--- config.mk ---
export PLATFORM = ihp-sg13g2
export DESIGN_NAME = pipelined_tree_accumulator
export DESIGN_NICKNAME = d
export VERILOG_FILES = /design/src/rtl/tree_adder_pkg.sv /design/src/rtl/tree_adder_stage.sv /design/src/rtl/pipelined_tree_accumulator.sv
export SDC_FILE = /design/constraint.sdc
export NUM_CORES = 1
export LEC_CHECK = 0
export ABC_AREA = 1
export BUFFER_PORTS_ARGS = -buffer_cell sg13g2_buf_2
export CAP_MARGIN = 20
export CELL_PAD_IN_SITES_DETAIL_PLACEMENT = 1
export CELL_PAD_IN_SITES_GLOBAL_PLACEMENT = 2
export CORE_UTILIZATION = 41
export CTS_CLUSTER_DIAMETER = 60
export DETAILED_ROUTE_END_ITERATION = 8
export GPL_TIMING_DRIVEN = 0
export PLACE_DENSITY = 0.94
export SLEW_MARGIN = 10
export SYNTH_ARGS = -nofsm -noshare
export SYNTH_HDL_FRONTEND = slang
export SYNTH_SLANG_ARGS = --single-unit
--- constraint.sdc ---
create_clock -name clk_i -period 4.4 [get_ports clk_i]
set_input_delay 0.22 -clock clk_i [delete_from_list [all_inputs] [get_ports clk_i]]
set_output_delay 0.22 -clock clk_i [all_outputs]
set_load 0.02 [all_outputs]
--- src/rtl/tree_adder_pkg.sv ---
// Shared definitions for the pipelined adder tree: the sideband tag carried with
// each beat, the level-count calculation and the per-level sum width.
package tree_adder_pkg;

    typedef struct packed {
        logic acc_en;
        logic last;
    } beat_tag_t;

    function automatic int tree_levels(input int n);
        return $clog2(n);
    endfunction

    // Each level grows by one bit, so a pairwise sum can never overflow.
    function automatic int level_width(input int p, input int k);
        return p + k;
    endfunction

endpackage

--- src/rtl/tree_adder_stage.sv ---
// One registered level of the adder tree: N elements of W bits become N/2 sign-extended
// sums of W+1 bits, with a valid bit and a ready that lets bubbles collapse.
module tree_adder_stage
    import tree_adder_pkg::*;
#(
    parameter int N = 8,
    parameter int W = 8
) (
    input  logic                   clk,
    input  logic                   rst_n,
    input  logic                   in_valid,
    output logic                   in_ready,
    input  logic [N*W-1:0]         in_data,
    input  beat_tag_t              in_tag,
    output logic                   out_valid,
    input  logic                   out_ready,
    output logic [(N/2)*(W+1)-1:0] out_data,
    output beat_tag_t              out_tag
);

    localparam int OW = level_width(W, 1);

    logic [(N/2)*OW-1:0] sum_next;
    logic [(N/2)*OW-1:0] data_reg;
    beat_tag_t           tag_reg;
    logic                valid_reg;
    logic                load;

    genvar gi;
    generate
        for (gi = 0; gi < N / 2; gi++) begin : g_pair
            logic [W-1:0] a;
            logic [W-1:0] b;
            assign a = in_data[(2*gi)*W +: W];
            assign b = in_data[(2*gi+1)*W +: W];
            assign sum_next[gi*OW +: OW] = {a[W-1], a} + {b[W-1], b};
        end
    endgenerate

    // The register can take a new beat when empty or when its current beat leaves now.
    assign load     = !valid_reg || out_ready;
    assign in_ready = load;

    always_ff @(posedge clk or negedge rst_n) begin
        if (!rst_n) begin
            valid_reg <= 1'b0;
            data_reg  <= '0;
            tag_reg   <= '0;
        end else if (load) begin
            valid_reg <= in_valid;
            if (in_valid) begin
                data_reg <= sum_next;
                tag_reg  <= in_tag;
            end
        end
    end

    assign out_valid = valid_reg;
    assign out_data  = data_reg;
    assign out_tag   = tag_reg;

endmodule

--- src/rtl/pipelined_tree_accumulator.sv ---
// Sums INPUTS_AMOUNT signed elements per beat through a registered adder tree, then
// accumulates beats into a result that is presented on a valid/ready output register.
module pipelined_tree_accumulator
    import tree_adder_pkg::*;
#(
    parameter int P             = 8,
    parameter int INPUTS_AMOUNT = 8,
    parameter int OUT_WIDTH     = 32
) (
    input  logic                            clk_i,
    input  logic                            rst_ni,
    input  logic                            in_valid_i,
    output logic                            in_ready_o,
    input  logic signed [INPUTS_AMOUNT*P-1:0] inputs_i,
    input  logic                            acc_en_i,
    input  logic                            in_last_i,
    output logic                            out_valid_o,
    input  logic                            out_ready_i,
    output logic signed [OUT_WIDTH-1:0]     out_o
);

    localparam int LEVELS = tree_levels(INPUTS_AMOUNT);
    localparam int SUM_W  = level_width(P, LEVELS);

    logic      lvl_valid [0:LEVELS];
    logic      lvl_ready [0:LEVELS];
    beat_tag_t lvl_tag   [0:LEVELS];

    logic signed [SUM_W-1:0]     tree_sum;
    logic signed [OUT_WIDTH-1:0] sum_ext;
    logic signed [OUT_WIDTH-1:0] acc_reg;
    logic signed [OUT_WIDTH-1:0] acc_next;
    logic signed [OUT_WIDTH-1:0] out_reg;
    logic                        out_valid_reg;
    logic                        acc_ready;
    logic                        acc_fire;

    assign lvl_valid[0] = in_valid_i;
    assign lvl_tag[0]   = '{acc_en: acc_en_i, last: in_last_i};
    assign in_ready_o   = rst_ni && lvl_ready[0];

    genvar gi;
    generate
        for (gi = 0; gi < LEVELS; gi++) begin : g_level
            localparam int N = INPUTS_AMOUNT >> gi;
            localparam int W = level_width(P, gi);

            logic [N*W-1:0]         stage_in;
            logic [(N/2)*(W+1)-1:0] stage_out;

            if (gi == 0) begin : g_first
                assign stage_in = inputs_i;
            end else begin : g_rest
                assign stage_in = g_level[gi-1].stage_out;
            end

            tree_adder_stage #(
                .N(N),
                .W(W)
            ) u_stage (
                .clk      (clk_i),
                .rst_n    (rst_ni),
                .in_valid (lvl_valid[gi]),
                .in_ready (lvl_ready[gi]),
                .in_data  (stage_in),
                .in_tag   (lvl_tag[gi]),
                .out_valid(lvl_valid[gi+1]),
                .out_ready(lvl_ready[gi+1]),
                .out_data (stage_out),
                .out_tag  (lvl_tag[gi+1])
            );
        end
    endgenerate

    assign tree_sum = g_level[LEVELS-1].stage_out;
    assign sum_ext  = OUT_WIDTH'(tree_sum);

    // The accumulate stage only moves when the result register can accept or drain.
    assign acc_ready         = !out_valid_reg || out_ready_i;
    assign lvl_ready[LEVELS] = acc_ready;
    assign acc_fire          = lvl_valid[LEVELS] && acc_ready;
    assign acc_next          = (lvl_tag[LEVELS].acc_en ? acc_reg : '0) + sum_ext;

    always_ff @(posedge clk_i or negedge rst_ni) begin
        if (!rst_ni) begin
            acc_reg       <= '0;
            out_reg       <= '0;
            out_valid_reg <= 1'b0;
        end else begin
            if (out_ready_i) begin
                out_valid_reg <= 1'b0;
            end
            if (acc_fire) begin
                if (lvl_tag[LEVELS].last) begin
                    out_reg       <= acc_next;
                    out_valid_reg <= 1'b1;
                    acc_reg       <= '0;
                end else begin
                    acc_reg <= acc_next;
                end
            end
        end
    end

    assign out_o       = out_reg;
    assign out_valid_o = out_valid_reg;

endmodule
--- ihp-sg13g2_excerpts/config.mk ---
# From ihp-sg13g2/config.mk (excerpt)
# The design's config.mk overrides what is set with ?=.
export DONT_USE_CELLS += \
sg13g2_lgcp_1 \
sg13g2_sighold \
sg13g2_slgcp_1 \
sg13g2_dfrbp_2
export MIN_ROUTING_LAYER    ?= Metal2
export MAX_ROUTING_LAYER    ?= Metal5
--- ihp-sg13g2_excerpts/tech.lef ---
# From ihp-sg13g2/lef/sg13g2_tech.lef (excerpt)
LAYER Metal1
  TYPE ROUTING ;
  DIRECTION HORIZONTAL ;
  PITCH 0.42 ;
  WIDTH 0.16 ;
END Metal1
LAYER Metal2
  TYPE ROUTING ;
  DIRECTION VERTICAL ;
  PITCH 0.48 ;
  WIDTH 0.20 ;
END Metal2
LAYER Metal3
  TYPE ROUTING ;
  DIRECTION HORIZONTAL ;
  PITCH 0.42 ;
  WIDTH 0.20 ;
END Metal3
LAYER Metal4
  TYPE ROUTING ;
  DIRECTION VERTICAL ;
  PITCH 0.48 ;
  WIDTH 0.20 ;
END Metal4
LAYER Metal5
  TYPE ROUTING ;
  DIRECTION HORIZONTAL ;
  PITCH 0.42 ;
  WIDTH 0.20 ;
END Metal5
# From ihp-sg13g2/lef/sg13g2_stdcell.lef (excerpt)
SITE CoreSite
  CLASS CORE ;
  SIZE 0.48 BY 3.78 ;
END CoreSite
--- ihp-sg13g2_excerpts/setRC.tcl ---
# From ihp-sg13g2/setRC.tcl (excerpt)
# Resistance in kohm and capacitance in pF, per um of wire. Final timing uses extracted values instead.
set_layer_rc -layer Metal2 -resistance 2.53519E-03 -capacitance 1.69121E-04
set_layer_rc -layer Metal3 -resistance 1.54329E-03 -capacitance 1.82832E-04
set_layer_rc -layer Metal4 -resistance 6.31424E-04 -capacitance 1.66454E-04
set_layer_rc -layer Metal5 -resistance 6.84051E-04 -capacitance 8.57431E-05
set_wire_rc -signal -resistance 2.07259E-03 -capacitance 1.73072E-04
set_wire_rc -clock -resistance 2.48603E-03 -capacitance 1.44812E-04
--- ihp-sg13g2_excerpts/cells.lib ---
/* Excerpt of the cell library that the flow read, with its values unchanged. It holds, for a
   selection of cell families, the type with the most total area after synthesis (run 1). Some cells
   of the worst setup path after layout (run 1) are included. Delay tables are given for some arcs
   of that path. The other tables are samples, cut to their first index points. Everything else is
   left out. */
/* ihp-sg13g2/lib/sg13g2_stdcell_typ_1p20V_25C.lib */
library (sg13g2_stdcell_typ_1p20V_25C) {
  delay_model : table_lookup;
  capacitive_load_unit (1,pf);
  leakage_power_unit : "1pW";
  time_unit : "1ns";
  voltage_unit : "1V";
  nom_temperature : 25;
  nom_voltage : 1.2;
  operating_conditions (sg13g2_stdcell_typ_1p20V_25C) {
    process : 1;
    temperature : 25;
    voltage : 1.2;
  }
  lu_table_template (TIMING_DELAY_7x7ds1) {
    variable_1 : input_net_transition;
    variable_2 : total_output_net_capacitance;
  }
  power_lut_template (passive_POWER_7x1ds1) {
    variable_1 : input_transition_time;
  }
  cell (sg13g2_buf_8) {
    area : 23.5872;
    pin (X) {
      direction : "output";
      function : "A";
      timing () {
        related_pin : "A";
        timing_sense : positive_unate;
        timing_type : combinational;
        cell_rise (TIMING_DELAY_7x7ds1) {
          index_1 ("0.0186, 0.0966, 0.174, 0.3294, 0.6408, 1.263, 2.5074");
          index_2 ("0.001, 0.1872, 0.312, 0.5184, 0.864, 1.44, 2.4");
          values ( \
            "0.0558704, 0.128711, 0.172578, 0.244419, 0.365035, 0.565099, 0.898737", \
            "0.0936785, 0.167695, 0.211413, 0.283443, 0.403843, 0.604508, 0.938082", \
            "0.118276, 0.194256, 0.23788, 0.309986, 0.430223, 0.630608, 0.964049", \
            "0.153844, 0.234287, 0.277558, 0.348997, 0.468887, 0.668695, 1.00243", \
            "0.202884, 0.292883, 0.335451, 0.406911, 0.526009, 0.725633, 1.05896", \
            "0.269509, 0.377137, 0.419155, 0.489546, 0.608051, 0.806617, 1.13888", \
            "0.359444, 0.487487, 0.536873, 0.606497, 0.725066, 0.923544, 1.25452" \
          );
        }
      }
    }
    pin (A) {
      direction : "input";
      capacitance : 0.00856578;
    }
  }
  cell (sg13g2_dfrbpq_1) {
    area : 48.9888;
    cell_leakage_power : 510.516;
    pin (Q) {
      direction : "output";
      function : "IQ";
      timing () {
        related_pin : "CLK";
        timing_sense : non_unate;
        timing_type : rising_edge;
        cell_rise (TIMING_DELAY_7x7ds1) {
          index_1 ("0.0186, 0.0966, 0.174, 0.3294, 0.6408, 1.263, 2.5074");
          index_2 ("0.001, 0.0234, 0.039, 0.0648, 0.108, 0.18, 0.3");
          values ( \
            "0.156312, 0.221556, 0.264872, 0.336742, 0.456284, 0.655461, 0.98727", \
            "0.193883, 0.259702, 0.303134, 0.374646, 0.494267, 0.693571, 1.02603", \
            "0.219552, 0.28525, 0.328671, 0.400172, 0.519756, 0.718981, 1.05283", \
            "0.258003, 0.323679, 0.367198, 0.438686, 0.558207, 0.75734, 1.0894", \
            "0.313349, 0.378983, 0.422406, 0.494019, 0.613563, 0.812697, 1.14462", \
            "0.389671, 0.455303, 0.498808, 0.570266, 0.689911, 0.889149, 1.22102", \
            "0.492522, 0.55849, 0.601935, 0.673454, 0.793027, 0.992345, 1.32417" \
          );
        }
      }
    }
    pin (CLK) {
      direction : "input";
      capacitance : 0.00276968;
      internal_power () {
        rise_power (passive_POWER_7x1ds1) {
          index_1 ("0.0186, 0.0966, 0.174");
          values ( \
            "0.0110468, 0.0106605, 0.0106869" \
          );
        }
      }
    }
    pin (D) {
      direction : "input";
      capacitance : 0.00141962;
    }
    pin (RESET_B) {
      direction : "input";
      capacitance : 0.00508666;
    }
    ff (IQ,IQN) {
      clear : "RESET_B'";
      clocked_on : "CLK";
      next_state : "D";
    }
  }
  cell (sg13g2_nand3_1) {
    area : 9.072;
    pin (Y) {
      direction : "output";
      function : "!(A*B*C)";
      timing () {
        related_pin : "A";
        timing_sense : negative_unate;
        timing_type : combinational;
        cell_fall (TIMING_DELAY_7x7ds1) {
          index_1 ("0.0186, 0.0966, 0.174, 0.3294, 0.6408, 1.263, 2.5074");
          index_2 ("0.001, 0.0234, 0.039, 0.0648, 0.108, 0.18, 0.3");
          values ( \
            "0.0439296, 0.180243, 0.273306, 0.426913, 0.684112, 1.11264, 1.82685", \
            "0.0694206, 0.217081, 0.310674, 0.464647, 0.722055, 1.15111, 1.86538", \
            "0.0856332, 0.252329, 0.347774, 0.502035, 0.759518, 1.18809, 1.90242", \
            "0.108146, 0.311207, 0.416124, 0.575859, 0.834069, 1.2623, 1.97746", \
            "0.140848, 0.401689, 0.527262, 0.708536, 0.98259, 1.41476, 2.12781", \
            "0.187646, 0.531913, 0.692326, 0.915855, 1.23504, 1.70455, 2.43509", \
            "0.254861, 0.712685, 0.926169, 1.21319, 1.61689, 2.17871, 2.99382" \
          );
        }
      }
    }
    pin (A) {
      direction : "input";
      capacitance : 0.00287977;
    }
    pin (B) {
      direction : "input";
      capacitance : 0.00300949;
    }
    pin (C) {
      direction : "input";
      capacitance : 0.00297917;
    }
  }
  cell (sg13g2_nor2_1) {
    area : 7.2576;
    cell_leakage_power : 82.9235;
    pin (Y) {
      direction : "output";
      function : "!(A+B)";
    }
    pin (A) {
      direction : "input";
      capacitance : 0.00304068;
    }
    pin (B) {
      direction : "input";
      capacitance : 0.00291906;
    }
  }
  cell (sg13g2_xnor2_1) {
    area : 14.5152;
    cell_leakage_power : 194.767;
    pin (Y) {
      direction : "output";
      function : "!(A^B)";
    }
    pin (A) {
      direction : "input";
      capacitance : 0.00562179;
    }
    pin (B) {
      direction : "input";
      capacitance : 0.00508831;
    }
  }
}
# Cells and area after synthesis (run 1), for the excerpt's cell types
[synth_cell_usage]
columns = ["cell", "n", "area_um2"]
rows = [
  ["dfrbpq_1", 141, 6907.4],
  ["nor2_1", 166, 1204.8],
  ["xnor2_1", 78, 1132.2],
  ["nand3_1", 28, 254.0],
  ["buf_8", 1, 23.6],
  ["other types (23)", 662, 5798.4],
  ["all cells", 1076, 15320.4],
]

# Slew, load and delay along the final worst setup path (run 1)
# Extracted parasitics: loads include the wires, and delays are computed at the effective capacitance, not at the whole load.
[layout_launch]
kind = "register to register"
launch_clock_arrival_ns = 0.3564
[layout_arcs]
columns = ["cell", "arc", "edges", "input_wire_delay_ns", "input_transition_ns", "output_load_pF", "arc_delay_ns"]
rows = [
  ["dfrbpq_1", "CLK->Q", "rise->rise", 0.0000, 0.0232, 0.0380, 0.2639],
  ["buf_8", "A->X", "rise->rise", 0.0008, 0.1591, 0.0182, 0.1205],
  ["buf_1", "A->X", "rise->rise", 0.0003, 0.0291, 0.0383, 0.1613],
  ["a21o_2", "A1->X", "rise->rise", 0.0004, 0.1613, 0.0066, 0.1566],
  ["and2_1", "A->X", "rise->rise", 0.0000, 0.0359, 0.0071, 0.0921],
  ["nand3_1", "C->Y", "rise->fall", 0.0000, 0.0419, 0.0097, 0.1179],
  ["nand2_2", "A->Y", "fall->rise", 0.0001, 0.1038, 0.0111, 0.0602],
  ["nand3_1", "A->Y", "rise->fall", 0.0001, 0.0467, 0.0145, 0.1378],
  ["nand2_2", "A->Y", "fall->rise", 0.0001, 0.1517, 0.0093, 0.0649],
  ["nand3_1", "A->Y", "rise->fall", 0.0001, 0.0513, 0.0102, 0.1126],
  ["nand2_2", "A->Y", "fall->rise", 0.0001, 0.1174, 0.0077, 0.0556],
  ["nand3_1", "A->Y", "rise->fall", 0.0001, 0.0433, 0.0074, 0.0921],
  ["nand2_2", "A->Y", "fall->rise", 0.0001, 0.0983, 0.0202, 0.0770],
  ["nand2_2", "A->Y", "rise->fall", 0.0003, 0.0626, 0.0068, 0.0538],
  ["nand2_2", "A->Y", "fall->rise", 0.0000, 0.0395, 0.0186, 0.0533],
  ["nand2_2", "A->Y", "rise->fall", 0.0003, 0.0544, 0.0081, 0.0544],
  ["nand2_2", "A->Y", "fall->rise", 0.0001, 0.0472, 0.0197, 0.0577],
  ["nand2_2", "A->Y", "rise->fall", 0.0004, 0.0561, 0.0076, 0.0538],
  ["nand2_2", "A->Y", "fall->rise", 0.0001, 0.0463, 0.0187, 0.0558],
  ["nand2_2", "A->Y", "rise->fall", 0.0003, 0.0593, 0.0085, 0.0568],
  ["nand2_2", "A->Y", "fall->rise", 0.0001, 0.0476, 0.0217, 0.0612],
  ["nand2_2", "A->Y", "rise->fall", 0.0002, 0.0597, 0.0104, 0.0616],
  ["nand3_1", "A->Y", "fall->rise", 0.0002, 0.0481, 0.0094, 0.0613],
  ["nand3_1", "B->Y", "rise->fall", 0.0001, 0.0638, 0.0136, 0.1472],
  ["nand2_2", "A->Y", "fall->rise", 0.0004, 0.1339, 0.0038, 0.0496],
]
[layout_path_end]
arrival_time_ns = 2.6399
required_time_ns = 4.6530
setup_slack_ns = 2.0131

==> impl_metrics.env, run 1 <==
export IMPL_violations="fanout limit"
export IMPL_gp_congestion=0.557
export IMPL_ys_seq_elements=141
export IMPL_grt_pass1_wl_mm=50.3
export IMPL_drt_iter0_drc=228
export IMPL_num_tap_cells=0
export IMPL_fill_cells=2579
export IMPL_synth_compound_area_share_pct=11.8
export IMPL_synth_mux_area_share_pct=1.18
export IMPL_cts_buffers=49
export IMPL_path_max_fanout=8
export IMPL_cp_slowest_cell="dfrbpq_1"
export IMPL_setup_viol=0
export IMPL_grtUsageTotal_pct=8.19
export IMPL_synthesis_instances=1076
export IMPL_cp_required_ns=4.65
export IMPL_r2r_slack_ns=2.01
export IMPL_drt_vias_per_instance=5.59
export IMPL_yosys_warnings=1
export IMPL_p_switching_mw=1.94
export IMPL_syn_avg_cell_area_um2=14.2
export IMPL_min_period_ns=2.39
export IMPL_cts_sinks=141
export IMPL_critPathMaxStageDelay_ns=0.26
export IMPL_metal4WireLength_um=455
export IMPL_grt_max_degree=17
export IMPL_fin_util_pct=50.3
export IMPL_rows=50
export IMPL_fin_skew_ns=0.0250
export IMPL_maxCapViolCount=0
export IMPL_status="finished, violations left"
export IMPL_cts_tree="done"
export IMPL_cpMostUsedCell="nand2_2"
export IMPL_holdPathStages=3
export IMPL_drcViolationCount=0
export IMPL_wl_metal2_mm=17.4
export IMPL_power_density_nw_per_um2=339
export IMPL_syn_nets=1146
export IMPL_tns_ns=0
export IMPL_hold_path_class="primary input to flop"
export IMPL_hp_start="in_valid_i"
export IMPL_cts_resized_gates=0
export IMPL_ys_seq_area_share_pct=45.1
export IMPL_wl_mm=31.5
export IMPL_wl_per_cell_um=24.1
export IMPL_nNetsFinal=1363
export IMPL_whs_ns=0.0419
export IMPL_relSlewSlack_pct=87.2
export IMPL_grt_pass1_vias=7907
export IMPL_wl_metal3_mm=13.6
export IMPL_r2r_end="out_o[29]$_DFFE_PN0P_"
export IMPL_fp_dieH_um=228
export IMPL_comb_power_share_pct=33.9
export IMPL_clockBufferDepth=3
export IMPL_synth_area_um2=15300
export IMPL_end_kind="flop"
export IMPL_worst_pin_slew_ns=0.320
export IMPL_grt_overflow=0
export IMPL_slew_viol_final=0
export IMPL_vias=7289
export IMPL_portBuffers=103
export IMPL_diodes=0
export IMPL_coreArea_um2=36500
export IMPL_cp_cell_sequence="buf_8 -> buf_1 -> a21o_2 -> and2_1 -> nand3_1 -> nand2_2 -> nand3_1 -> nand2_2 -> nand3_1 -> nand2_2 -> nand3_1 -> nand2_2 -> nand2_2 -> nand2_2 -> nand2_2 -> nand2_2 -> nand2_2 -> nand2_2 -> nand2_2 -> nand2_2 -> nand2_2 -> nand3_1 -> nand3_1 -> nand2_2"
export IMPL_largest_reg_flops=67
export IMPL_start_util_pct=42.0
export IMPL_p_int_mw=4.27
export IMPL_dieArea_um2=52100
export IMPL_r2r_start="g_level[2].u_stage.out_tag[1]$_DFFE_PN0P_"
export IMPL_drtAntennaViolNets=0
export IMPL_switching_share_pct=31.2
export IMPL_multi_input_comb_area_um2=7480
export IMPL_area_growth_pct=19.7
export IMPL_clk_pin_slew_ns=0.02
export IMPL_synthSimpleGateAreaFrac_pct=23.0
export IMPL_clock_power_share_pct=25.0
export IMPL_fin_crit_sh_pct=54.2
export IMPL_synth_distinct_cells=28
export IMPL_power_frac_seq_pct=41.1
export IMPL_rsz0062_at_grt="false"
export IMPL_timing_setup_critical_path_class="flop to flop"
export IMPL_hold_end="g_level[0].u_stage.out_valid$_DFFE_PN0P_"
export IMPL_cts_setup_buffers=0
export IMPL_cts_htree_levels=5
export IMPL_die_x_um=228
export IMPL_cp_data_arrival_time_ns=2.64
export IMPL_synth_comb_area_leader="simple AND/OR/NAND/NOR gates"
export IMPL_clock_latency_ns=0.38
export IMPL_finalHoldViolations=0
export IMPL_drive_gt1_share_pct=15.6
export IMPL_synth_xor_area_share_pct=12.8
export IMPL_ios=104
export IMPL_seq_area_um2=6910
export IMPL_post_dp_hpwl_mm=24.9
export IMPL_cts_root_buf="buf_8"
export IMPL_fmax_mhz=419
export IMPL_vdd_drop_max_mv=6.34
export IMPL_start_kind="flop"
export IMPL_firstDrtPassIters=4
export IMPL_drv_fanout=1
export IMPL_antenna_found_initial=0
export IMPL_r2r_cells=24
export IMPL_p_leak_nw=1110
cells in the mapped netlist, drive strengths merged:
cell	number	area share [%]
nor4	1	0.071
xor2	57	5.4
a22oi	10	0.71
nand3	28	1.7
a21oi	122	7.3
and2	4	0.24
a21o	9	0.76
inv	119	4.3
dfrbpq	141	45
nand2b	11	0.65
nand2	192	10
nor3	23	1.4
buf	35	1.9
mux2	10	1.2
xnor2	78	7.4
or2	2	0.12
o21ai	52	3.1
nor2b	12	0.71
and3	2	0.17
nor2	168	8.0
logic make-up (layout without fill, tap and decap cells):
family,after synthesis,count (layout)
AO/OA/AOI/OAI,193,193
XOR/XNOR,135,135
buffers and inverters,154,382
flip-flops,141,141
multiplexers,10,10
AND/OR/NAND/NOR,443,443
power groups by stage:
stage | sequential [mW] | clock (mW) | combinational [mW]
2_1_floorplan | 2.60 | 0 | 1.44
3_3_place_gp | 2.56 | 0 | 1.98
3_5_place_dp | 2.56 | 0 | 2.10
4_1_cts | 2.56 | 1.57 | 2.13
5_1_grt | 2.59 | 1.64 | 2.37
6_report | 2.55 | 1.55 | 2.11
worst max path at each step:
stage                                              startpoint  slack [ns]  cells after the start                       to
global route        g_level[2].u_stage.out_tag[1]$_DFFE_PN0P_        1.86                     24    out_o[29]$_DFFE_PN0P_
detailed placement  g_level[2].u_stage.out_tag[1]$_DFFE_PN0P_        2.03                     24    out_o[29]$_DFFE_PN0P_
finish              g_level[2].u_stage.out_tag[1]$_DFFE_PN0P_        2.01                     24    out_o[29]$_DFFE_PN0P_
CTS                 g_level[2].u_stage.out_tag[1]$_DFFE_PN0P_        2.03                     24    out_o[29]$_DFFE_PN0P_
global placement                                       rst_ni        2.05                      3               in_ready_o
floorplan           g_level[2].u_stage.out_tag[1]$_DFFE_PN0P_        2.62                     23  acc_reg[31]$_DFFE_PN0P_
critical path, delay by kind of cell (launching register included):
family                 cells  cell delay (ns)
AND/OR/NAND/NOR           21             1.57
buffers and inverters      2             0.28
flip-flops                 1             0.26
AO/OA/AOI/OAI              1             0.16
what timing repair did:
item / 4_1_cts / 5_1_grt
endpoints found under the hold margin: 1 / 3
hold buffers: 1 / 5
setup endpoints to repair: 0 / 0
stage by stage:
stage | instances | area, µm² | power (mW) | setup WS, ns
6_report | 1304 | 18300 | 6.21 | 2.01
5_1_grt | 1304 | 18300 | 6.60 | 1.86
4_1_cts | 1299 | 18300 | 6.25 | 2.03
3_5_place_dp | 1236 | 16700 | 4.66 | 2.03
3_3_place_gp | 1179 | 16300 | 4.54 | 2.05
2_1_floorplan | 1076 | 15300 | 4.03 | 2.62
layout by cell type (no fill, tap or decap):
master,instances
nor2_1,166
nand2_1,152
dfrbpq_1,141
inv_1,130
a21oi_1,121
buf_2,107
buf_1,86
xnor2_1,78
xor2_1,57
o21ai_1,52
nand2_2,40
buf_8,34
nand3_1,28
nor3_1,23
buf_16,16
nor2b_1,12
nand2b_1,11
a22oi_1,10
mux2_1,10
a21o_1,8
dlygate4sd3_1,6
and2_1,4
or2_1,2
nor2_2,2
inv_2,2
and3_1,2
a21oi_2,1
a21o_2,1
buf_4,1
nor4_1,1
area by class of cell:
type                            count  area share (%)
Multi-Input combinational cell    781            40.8
Sequential cell                   141            37.7
Clock buffer                       49            8.20
Timing Repair Buffer              166            7.88
Inverter                          119            3.55
Buffer                             35            1.55
Clock inverter                     13           0.386
per-layer routing:
layer / global-route usage (%) / part of all wire [%]
Metal5: 0 / 0
Metal4: 0.126 / 1.4
Metal3: 13.0 / 43
Metal2: 20.3 / 55
Power figures use the tool's default switching activity.
==> run 2: changes to the inputs <==
Settings changed: CORE_UTILIZATION 41 to 38, PLACE_DENSITY 0.94 to 0.88.
Clock period 4.4 ns to 2.4 ns, I/O delays scaled along.
==> impl_metrics.env, run 2 (synthesis results as in run 1) <==
export IMPL_status="finished, violations left"
export IMPL_violations="fanout limit"
export IMPL_vias=7335
export IMPL_wl_metal2_mm=17.5
export IMPL_nNetsFinal=1375
export IMPL_post_place_ws_ns=0.0247
export IMPL_post_dp_hpwl_mm=25.4
export IMPL_grt_pass1_wl_mm=51.5
export IMPL_drcViolationCount=0
export IMPL_drv_fanout=1
export IMPL_largest_reg_flops=67
export IMPL_cp_data_arrival_time_ns=2.43
export IMPL_num_tap_cells=0
export IMPL_clock_latency_ns=0.38
export IMPL_slew_viol_final=0
export IMPL_multi_input_comb_area_um2=7480
export IMPL_gp_congestion=0.538
export IMPL_worst_pin_slew_ns=0.317
export IMPL_fill_cells=2794
export IMPL_start_kind="flop"
export IMPL_coreArea_um2=39300
export IMPL_path_max_fanout=8
export IMPL_wl_metal3_mm=14.3
export IMPL_cts_root_buf="buf_8"
export IMPL_timing_setup_critical_path_class="flop to flop"
export IMPL_rows=52
export IMPL_firstDrtPassIters=4
export IMPL_power_mw=11.4
export IMPL_drtAntennaViolNets=0
export IMPL_layout_commonest_cell="nor2_1"
export IMPL_tns_ns=0
export IMPL_end_kind="flop"
export IMPL_cts_sinks=141
export IMPL_vdd_drop_max_mv=15.1
export IMPL_grtUsageTotal_pct=7.88
export IMPL_ios=104
export IMPL_power_density_nw_per_um2=617
export IMPL_setup_ws_ns=0.223
export IMPL_cts_htree_levels=5
export IMPL_cts_tree="done"
export IMPL_grt_pass1_vias=8115
export IMPL_seq_area_um2=6910
export IMPL_grt_overflow=0
export IMPL_drt_iter0_drc=253
export IMPL_fp_dieH_um=236
export IMPL_wl_per_cell_um=24.5
export IMPL_fin_skew_ns=0.0150
export IMPL_relSlewSlack_pct=87.3
export IMPL_fin_crit_sh_pct=90.7
export IMPL_cts_buffers=49
export IMPL_metal4WireLength_um=415
export IMPL_fmax_mhz=459
export IMPL_clockBufferDepth=3
export IMPL_dieArea_um2=55600
export IMPL_drt_vias_per_instance=5.57
export IMPL_wl_mm=32.2
export IMPL_clk_pin_slew_ns=0.03
export IMPL_diodes=0
export IMPL_maxCapViolCount=0
export IMPL_drive_gt1_share_pct=15.7
export IMPL_cp_required_ns=2.65
export IMPL_layout_common_cells="nor2_1, nand2_1, dfrbpq_1"
export IMPL_p_leak_nw=1290
export IMPL_finalHoldViolations=0
export IMPL_hold_path_class="primary input to flop"
export IMPL_start_util_pct=38.9
export IMPL_setup_viol=0
export IMPL_min_period_ns=2.18
export IMPL_grt_max_degree=17
export IMPL_antenna_found_initial=0
export IMPL_rsz0062_at_grt="false"
export IMPL_portBuffers=103
export IMPL_area_growth_pct=20.9
export IMPL_die_x_um=236
run 2: cell count changes in the layout (fill, tap and decap cells not counted), sizes merged:
cell and change:
dlygate4sd3 +10, buf +2
run 2: worst paths after layout:
kind	start	end	slack, ns	cells past startpoint
worst max-delay path	g_level[2].u_stage.out_tag[1]$_DFFE_PN0P_	out_o[31]$_DFFE_PN0P_	0.22	24
worst min-delay path	inputs_i[55]	g_level[0].u_stage.out_data[35]$_DFFE_PN0P_	0.03	4
worst max register to register	g_level[2].u_stage.out_tag[1]$_DFFE_PN0P_	out_o[31]$_DFFE_PN0P_	0.22	24
worst min register to register	acc_reg[23]$_DFFE_PN0P_	acc_reg[23]$_DFFE_PN0P_	0.29	2
max in group asynchronous	rst_ni	g_level[1].u_stage.out_data[16]$_DFFE_PN0P_	1.48	5
min in group asynchronous	rst_ni	out_o[30]$_DFFE_PN0P_	0.17	2
run 2: area by class of cell:
type / instances / share of cell area (%)
clock inverters: 13 / 0.382
plain buffers: 35 / 1.54
multi-input cells: 781 / 40.4
inverters: 119 / 3.52
flip-flops and latches: 141 / 37.3
clock buffers: 49 / 8.12
repair buffers: 178 / 8.80
run 2: power by group:
group / internal (mW) / switching [mW]
Combinational: 1.52 / 2.37
Sequential: 4.34 / 0.335
Clock: 1.99 / 0.873
run 2: critical path, stage by stage (launching register included):
cell	delay [ns]
dfrbpq_2	0.23
buf_8	0.09
buf_4	0.11
a21o_2	0.12
and2_1	0.09
nand3_1	0.12
nand2_2	0.06
nand3_1	0.12
nand2_2	0.06
nand3_1	0.11
nand2_2	0.05
nand3_1	0.08
nand2_2	0.07
nand2_2	0.05
nand2_2	0.06
nand2_2	0.06
nand2_2	0.06
nand2_2	0.05
nand2_2	0.06
nand2_2	0.05
nand2_2	0.06
nand2_2	0.05
nand3_1	0.06
nand3_1	0.15
nand2_2	0.05
run 2: stage by stage:
| step | area (µm²) | utilization (%) | std cells | hold slack, ns |
|---|---|---|---|---|
| floorplan | 15300 | - | 1076 | 0.194 |
| global placement | 16300 | 41.3 | 1179 | 0.273 |
| detailed placement | 16700 | 42.4 | 1236 | 0.285 |
| CTS | 18500 | 47.0 | 1314 | 0.0113 |
| global route | 18500 | 47.1 | 1316 | 0.0232 |
| finish | 18500 | 47.1 | 1316 | 0.0298 |
run 2: timing repair:
| action | 4_1_cts | 5_1_grt |
|---|---|---|
| setup buffers | 0 | 2 |
| resized for setup | 0 | 3 |
| endpoints found under the hold margin | 11 | 0 |
| hold buffers | 16 | 0 |
| endpoints found under the setup margin | 0 | 21 |
run 2: layer usage:
metal	share of wire [%]	vias to the layer above	global-route usage [%]
Metal3	44	45	12.7
Metal5	0	-	0
Metal1	-	3996	-
Metal2	54	3294	19.3
Metal4	1.3	0	0.188
